`src/rtl/key_conditioner.sv`:
```
// Pushbutton front end: per-key synchronizer, debouncer and optional auto-repeat,
// turning bouncing active-low KEY pins into clean levels and press/release pulses.
module key_conditioner #(
  parameter int          N_KEYS          = 4,
  parameter int          DEBOUNCE_CYCLES = 500000,
  parameter int          REPEAT_DELAY    = 25000000,
  parameter int          REPEAT_PERIOD   = 5000000,
  parameter logic [N_KEYS-1:0] REPEAT_MASK = 4'b0011
) (
  input  logic              clk,
  input  logic              reset_n,
  input  logic [N_KEYS-1:0] key_n,
  output logic [N_KEYS-1:0] level,
  output logic [N_KEYS-1:0] press,
  output logic [N_KEYS-1:0] release_pulse
);

  localparam int DB_W    = $clog2(DEBOUNCE_CYCLES + 1);
  localparam int REP_MAX = (REPEAT_DELAY > REPEAT_PERIOD) ? REPEAT_DELAY : REPEAT_PERIOD;
  localparam int REP_W   = $clog2(REP_MAX + 1);

  localparam logic [DB_W-1:0]  DB_LAST     = DB_W'(DEBOUNCE_CYCLES - 1);
  localparam logic [REP_W-1:0] DELAY_LAST  = REP_W'(REPEAT_DELAY - 1);
  localparam logic [REP_W-1:0] PERIOD_LAST = REP_W'(REPEAT_PERIOD - 1);

  typedef enum logic [1:0] {
    IDLE,
    DELAY,
    PERIOD
  } rep_state_t;

  for (genvar i = 0; i < N_KEYS; i++) begin : g_key
    logic             sync1_n;
    logic             sync_n;
    logic             stab;
    logic [DB_W-1:0]  db_cnt;
    logic             accept;
    logic             press_evt;
    logic             release_evt;
    rep_state_t       state;
    logic [REP_W-1:0] rep_cnt;
    logic             level_q;
    logic             press_q;
    logic             release_q;

    // stab holds the accepted raw (active-low) state; accept marks the edge it flips.
    assign accept      = (sync_n != stab) && (db_cnt == DB_LAST);
    assign press_evt   = accept && !sync_n;
    assign release_evt = accept && sync_n;

    always_ff @(posedge clk or negedge reset_n) begin
      if (!reset_n) begin
        sync1_n <= 1'b1;
        sync_n  <= 1'b1;
        stab    <= 1'b1;
        db_cnt  <= '0;
      end else begin
        sync1_n <= key_n[i];
        sync_n  <= sync1_n;
        if (sync_n == stab) begin
          db_cnt <= '0;
        end else if (accept) begin
          stab   <= sync_n;
          db_cnt <= '0;
        end else begin
          db_cnt <= db_cnt + DB_W'(1);
        end
      end
    end

    // Outputs are registered from the accept event so they change on the same edge as stab.
    always_ff @(posedge clk or negedge reset_n) begin
      if (!reset_n) begin
        state     <= IDLE;
        rep_cnt   <= '0;
        level_q   <= 1'b0;
        press_q   <= 1'b0;
        release_q <= 1'b0;
      end else begin
        if (accept) level_q <= !sync_n;
        release_q <= release_evt;
        press_q   <= press_evt;
        case (state)
          IDLE: begin
            rep_cnt <= '0;
            if (REPEAT_MASK[i] && press_evt) state <= DELAY;
          end
          DELAY: begin
            if (release_evt) begin
              state   <= IDLE;
              rep_cnt <= '0;
            end else if (rep_cnt == DELAY_LAST) begin
              press_q <= 1'b1;
              rep_cnt <= '0;
              state   <= PERIOD;
            end else begin
              rep_cnt <= rep_cnt + REP_W'(1);
            end
          end
          PERIOD: begin
            if (release_evt) begin
              state   <= IDLE;
              rep_cnt <= '0;
            end else if (rep_cnt == PERIOD_LAST) begin
              press_q <= 1'b1;
              rep_cnt <= '0;
            end else begin
              rep_cnt <= rep_cnt + REP_W'(1);
            end
          end
          default: begin
            state   <= IDLE;
            rep_cnt <= '0;
          end
        endcase
      end
    end

    assign level[i]         = level_q;
    assign press[i]         = press_q;
    assign release_pulse[i] = release_q;
  end

endmodule

```
`config.mk`:
```
export PLATFORM = asap7
export DESIGN_NAME = key_conditioner
export DESIGN_NICKNAME = d
export VERILOG_FILES = /design/src/rtl/key_conditioner.sv
export SDC_FILE = /design/constraint.sdc
export NUM_CORES = 1
export LEC_CHECK = 0
export BUFFER_PORTS_ARGS = -buffer_cell BUFx2_ASAP7_75t_R
export CORE_UTILIZATION = 67
export CORNER = BC
export DETAILED_ROUTE_END_ITERATION = 10
export PLACE_DENSITY_LB_ADDON = 0.2
export SLEW_MARGIN = 40
export SYNTH_ARGS = -nofsm -noshare
export SYNTH_HDL_FRONTEND = slang
export SYNTH_SLANG_ARGS = --single-unit
```
`constraint.sdc`:
```
# times in ps, capacitances in fF
create_clock -name clk -period 580 [get_ports clk]
set_input_delay 116 -clock clk [delete_from_list [all_inputs] [get_ports clk]]
set_output_delay 116 -clock clk [all_outputs]
set_load 2 [all_outputs]
```
==> impl_metrics.ini, run 1 <==
[critical_path]
cp_cell_sequence = OR5x2 > OR5x1 > OR4x2 > NOR2x2 > AOI21x1 > OA211x2
slowest_stage = DFFASRHQNx1
r2r-end = g_key[0].rep_cnt[21]
path_buf_inv = 0
r2r_start = g_key[0].db_cnt[0]
reg2reg_depth = 6
setup.worst_path.end_class = register
cp-start-kind = register
cp_max_fo = 25
critPathArrivalTime_ps = 357
r2r_slack_ps = 278
crit_family = simple AND/OR/NAND/NOR gates
crit_required_ps = 635
slowest_delay_ps = 54
path_class = register to register

[synth]
ys_warn_count = 1
synthTopCellsByArea = DFFASRHQNx1 54%, AND3x1 7.7%, NAND2x1 6.0%, OR3x1 3.9%, XOR2x2 3.8%
syn_area_um2 = 109
ys_ff_latch = 154
synth_cell_type_count = 29
yosysSeqAreaShare = 0.538
syn_inst = 697
synth_largest_area_cell = DFFASRHQNx1
postSynthAreaPerCell_um2 = 0.156
synthArstFlopShare = 1.00
synth_flop_cell = DFFASRHQNx1
yosysMostFrequentCell = DFFASRHQNx1
synth_common_cells = 154 x DFFASRHQNx1, 95 x AND3x1, 75 x NAND2x1
synth_top_area_frac = 0.538

[clock_network]
cts_tree = built
h-tree-depth = 4
holdBufCountCts = 0
cts_resized = 0
cts_setup_buffers = 0
clockBufferDepth = 2
cts_made_buffers = 17
worstSkewPairLatency_ps = 63
root_buffer = BUFx4
clk_pin_slew_ps = 11
cts.sinks = 154

[global_routing]
grt_pass1_vias = 6338
grtUsagem3 = 0.214
track_usage = 0.100
busiest_layer = M2
use_m4 = 0.0283
grt-ovfl-total = 0
grt_max_degree = 48
use_m2 = 0.229
grt_pass1_wl_um = 2850

[detailed_routing]
drt_iter0_markers = 236
drc = 0
vias_per_cell = 7.06
final_antenna_net_count = 0
drtPass1Iterations = 4
drt_wl_total_um = 1690
wl_per_cell_um = 1.74
num_vias = 6860

[sta]
slew_headroom = 0.632
finalSetupViolCount = 0
slew_viol_final = 0
tightest_slew_ps = 118
hold_violations = 0
post-route-period-util = 0.521
rsz0062_at_grt = false
max_freq_mhz = 3310
fin_skew_ps = 4.17
layout_min_cycle_time_ps = 302
setup_tns_ps = 0

[final_layout]
post-route-util = 0.784
ff_latch_area_um2 = 58.4
areaGrowthSynthToFinish_pct = 13.8
final.fill_count = 729
drive_gt1_frac = 0.205
multiInputGateArea_um2 = 46.0
n_antenna_cell = 0
nets = 873

[floorplanning]
start_util = 0.689
die_height_um = 14.7
rows = 46
io_pins = 18
die_width_um = 14.7
core_area_um2 = 158
die_area_um2 = 217

[hold_path]
min_path_type = register to register
min_delay_path_depth = 1
worstHoldStart = g_key[1].sync1_n
min_to = g_key[1].sync_n

[placed_design]
numPortBuffers = 17
place_congestion = 0.560
dp_hpwl_um = 1210

[run_status]
outcome = complete, no violations

[power]
leakagePower_nw = 54.8
vdd_ir_drop_max_mv = 2.18
cellPowerDensity_nw_per_um2 = 5190

[job]
max-cap-violations = 0
where the power goes:
| part | switching [mW] | internal [mW] |
|---|---|---|
| clock network | 0.147 | 0.227 |
| logic | 0.0238 | 0.00998 |
| registers | 0.00451 | 0.229 |
cell usage in the layout (no fill, tap or decap), types with 17 or more instances in the layout:
cell,netlist,final
AND2x2,43,43
AND3x1,95,95
BUFx2,22,19
DFFASRHQNx1,154,154
INVx1,53,53
NAND2x1,75,75
NOR2x1,18,18
OAI21x1,26,26
OR2x2,37,37
OR3x1,49,49
OR4x1,25,25
OR5x1,17,17
TIEHIx1,1,154
XOR2x2,26,26
final cells by class:
type,instances,area share
multi-input cells,465,0.372
well taps,92,0.0217
tie cells,154,0.0545
inverters,53,0.0188
repair buffers,22,0.0193
flip-flops and latches,154,0.472
clock buffers,26,0.0385
clock inverters,5,0.00307
worst max-delay path by stage:
stage	start	end	slack (ps)	depth (start not counted)
final	g_key[0].db_cnt[0]	g_key[0].rep_cnt[21]	278	6
after global routing	g_key[0].db_cnt[0]	g_key[0].rep_cnt[21]	270	6
after CTS	g_key[0].db_cnt[0]	g_key[0].rep_cnt[21]	280	6
after detailed placement	g_key[0].db_cnt[0]	g_key[0].rep_cnt[21]	283	6
after global placement	g_key[0].db_cnt[0]	g_key[0].rep_cnt[21]	286	6
after floorplan	g_key[0].rep_cnt[1]	g_key[0].rep_cnt[23]	315	6
cells by family after synthesis:
group / share of synthesized area
buffers and inverters: 0.0388
other: 0.000403
AOI/OAI and AO/OA: 0.0499
xor gates and xnor gates: 0.0487
and+or+nand+nor: 0.325
DFF: 0.538
sequential cells by signal (all words and copies together), names as in the netlist:
name             count
g_key.db_cnt        76
g_key.rep_cnt       50
g_key.level_q        4
g_key.press_q        4
g_key.release_q      4
g_key.stab           4
g_key.state          4
g_key.sync1_n        4
g_key.sync_n         4
layer usage:
layer  vias up  routed length, µm
M1        2558                  -
M4          34                150
M6           0                  0
M2        3859                597
M3         409                919
M5           0                 20
M7           -                  0
metrics by stage:
stage / area (µm²) / cells / setup slack (ps) / hold slack, ps / power (mW)
5_1_grt: 124 / 971 / 270 / 30.7 / 0.658
2_1_floorplan: 115 / 850 / 315 / 30.8 / 0.259
3_5_place_dp: 118 / 940 / 283 / 31.3 / 0.272
3_3_place_gp: 118 / 937 / 286 / 31.4 / 0.269
4_1_cts: 124 / 971 / 280 / 30.1 / 0.644
6_report: 124 / 971 / 278 / 29.4 / 0.642
No activity file was read; power rests on OpenSTA's default activity.
==> run 2: changes to the inputs <==
--- a/config.mk
+++ b/config.mk
@@ -6,7 +6,7 @@
 export NUM_CORES = 1
 export LEC_CHECK = 0
 export BUFFER_PORTS_ARGS = -buffer_cell BUFx2_ASAP7_75t_R
-export CORE_UTILIZATION = 67
+export CORE_UTILIZATION = 62
 export CORNER = BC
 export DETAILED_ROUTE_END_ITERATION = 10
 export PLACE_DENSITY_LB_ADDON = 0.2
==> constraint.sdc (replaced) <==
# times in ps, capacitances in fF
create_clock -name clk -period 310 [get_ports clk]
set_input_delay 62 -clock clk [delete_from_list [all_inputs] [get_ports clk]]
set_output_delay 62 -clock clk [all_outputs]
set_load 2 [all_outputs]
==> run 2 against run 1 <==
Against the previous run: clock skew grew 0.43 ps; clock-buffer cell count shrank 3; largest power group unchanged; first-iteration DRC count shrank 38%.
==> impl_metrics.ini, run 2 (synthesis results as in run 1) <==
[power]
combPwrFrac = 0.052
design_power_total_mw = 1.19
vdd_ir_drop_max_mv = 5.19
intPower_mw = 0.846
p_seq_frac = 0.367
cellPowerDensity_nw_per_um2 = 9620
clock_power_share = 0.582
switching_share = 0.291
switchingPower_mw = 0.346
leakagePower_nw = 54.9

[placed_design]
placedCellCount = 951
place_congestion = 0.567
numPortBuffers = 17
dp_hpwl_um = 1220

[hold_path]
worstHoldStart = key_n[1]
min_delay_path_depth = 2
min_path_type = primary input to register
min_to = g_key[1].sync1_n

[detailed_routing]
drc = 0
drtPass1Iterations = 4
num_vias = 6902
vias_per_cell = 6.99
drt_iter0_markers = 146
drt_wl_total_um = 1690
final_antenna_net_count = 0
wl_per_cell_um = 1.72

[final_layout]
n_antenna_cell = 0
largest_reg_flops = 76
areaGrowthSynthToFinish_pct = 14.1
multiInputGateArea_um2 = 46.0
finalNonFillerCells = 987
ff_latch_area_um2 = 58.4
drive_gt1_frac = 0.215
nets = 884
final_cell_mix = 154 x DFFASRHQNx1, 154 x TIEHIx1, 95 x AND3x1, 75 x NAND2x1, 53 x INVx1
final.fill_count = 832
largestRegisters = g_key.db_cnt: 76 flops, g_key.rep_cnt: 50 flops
regMostFlops = g_key.db_cnt

[clock_network]
cts_made_buffers = 17
root_buffer = BUFx4
cts_resized = 0
cts_tree = built
clk_pin_slew_ps = 13
h-tree-depth = 4
cts.sinks = 154
worstSkewPairLatency_ps = 63
clockBufferDepth = 2

[job]
max-cap-violations = 0

[floorplanning]
die_area_um2 = 232
io_pins = 18
rows = 48
core_area_um2 = 171
die_width_um = 15.2
start_util = 0.636
die_height_um = 15.2

[sta]
slew_headroom = 0.506
post-route-period-util = 0.910
slew_viol_final = 0
fin_skew_ps = 4.60
finalSetupViolCount = 0
layout_min_cycle_time_ps = 282
setup_tns_ps = 0
tightest_slew_ps = 158
rsz0062_at_grt = false
max_freq_mhz = 3540
hold_violations = 0

[global_routing]
grt_max_degree = 57
grt-ovfl-total = 0
grt_pass1_vias = 6431
track_usage = 0.0934
grt_pass1_wl_um = 2880

[critical_path]
reg2reg_depth = 6
r2r-end = g_key[0].rep_cnt[21]
path_class = register to register
cp_cell_sequence = OR5x2 > OR5x1 > OR4x2 > NOR2x2 > AOI21x1 > OA211x2
setup.worst_path.end_class = register
r2r_slack_ps = 28
slowest_stage = DFFASRHQNx1
critPathArrivalTime_ps = 338
cp_max_fo = 15
crit_family = simple AND/OR/NAND/NOR gates
cp-start-kind = register
r2r_start = g_key[0].db_cnt[0]
path_buf_inv = 0
slowest_delay_ps = 54
crit_required_ps = 366

[run_status]
outcome = complete, no violations
[run 2: routing by layer]
metal | GRT usage | vias to the layer above | routed length, µm
M7 | 0 | - | 0
M6 | 0 | 0 | 0
M5 | 0.0166 | 0 | 20
M4 | 0.0271 | 31 | 163
M3 | 0.200 | 413 | 917
M2 | 0.213 | 3877 | 591
M1 | - | 2581 | -
[run 2: layout make-up]
| type | instances | area share |
|---|---|---|
| Clock buffer | 23 | 0.0350 |
| Clock inverter | 9 | 0.00600 |
| Inverter | 53 | 0.0187 |
| Multi-Input combinational cell | 465 | 0.371 |
| Sequential cell | 154 | 0.471 |
| Tap cell | 96 | 0.0226 |
| Tie cell | 154 | 0.0544 |
| Timing Repair Buffer | 33 | 0.0210 |
[run 2: repair_timing]
action                    CTS  global route
setup buffers               0             0
hold buffers                4             0
hold endpoints to repair    4             0
[run 2: metrics by stage]
| stage | util | setup WS [ps] | instance area, µm² | hold WS, ps |
|---|---|---|---|---|
| 2_1_floorplan | - | 45.1 | 115 | 30.8 |
| 3_3_place_gp | 0.694 | 37.4 | 119 | 31.6 |
| 3_5_place_dp | 0.694 | 33.7 | 119 | 32.3 |
| 4_1_cts | 0.725 | 29.4 | 124 | 8.43 |
| 5_1_grt | 0.725 | 21.5 | 124 | 5.91 |
| 6_report | 0.725 | 27.7 | 124 | 8.84 |
[run 2: worst max path at each step]
stage	from	slack [ps]	endpoint	depth (start not counted)
CTS	g_key[0].db_cnt[0]	29	g_key[0].rep_cnt[21]	6
detailed placement	g_key[0].db_cnt[0]	34	g_key[0].rep_cnt[21]	6
global route	g_key[0].db_cnt[0]	22	g_key[0].rep_cnt[21]	6
finish	g_key[0].db_cnt[0]	28	g_key[0].rep_cnt[21]	6
floorplan	g_key[0].rep_cnt[1]	45	g_key[0].rep_cnt[23]	6
global placement	g_key[0].db_cnt[0]	37	g_key[0].rep_cnt[21]	6
[run 2: power by group through the flow]
stage                     combinational (mW)  sequential (mW)  clock (mW)
after floorplan                       0.0388            0.446           0
after global placement                0.0586            0.447           0
after detailed placement              0.0594            0.447           0
after CTS                             0.0607            0.437       0.699
after global routing                  0.0658            0.437       0.723
final                                 0.0615            0.437       0.694
[run 2: worst reg2reg max path, stage by stage, from the launching register on]
cell and delay (ps):
DFFASRHQNx1 54, OR5x2 51, OR5x1 38, OR4x2 38
NOR2x2 20, AOI21x1 32, OA211x2 45
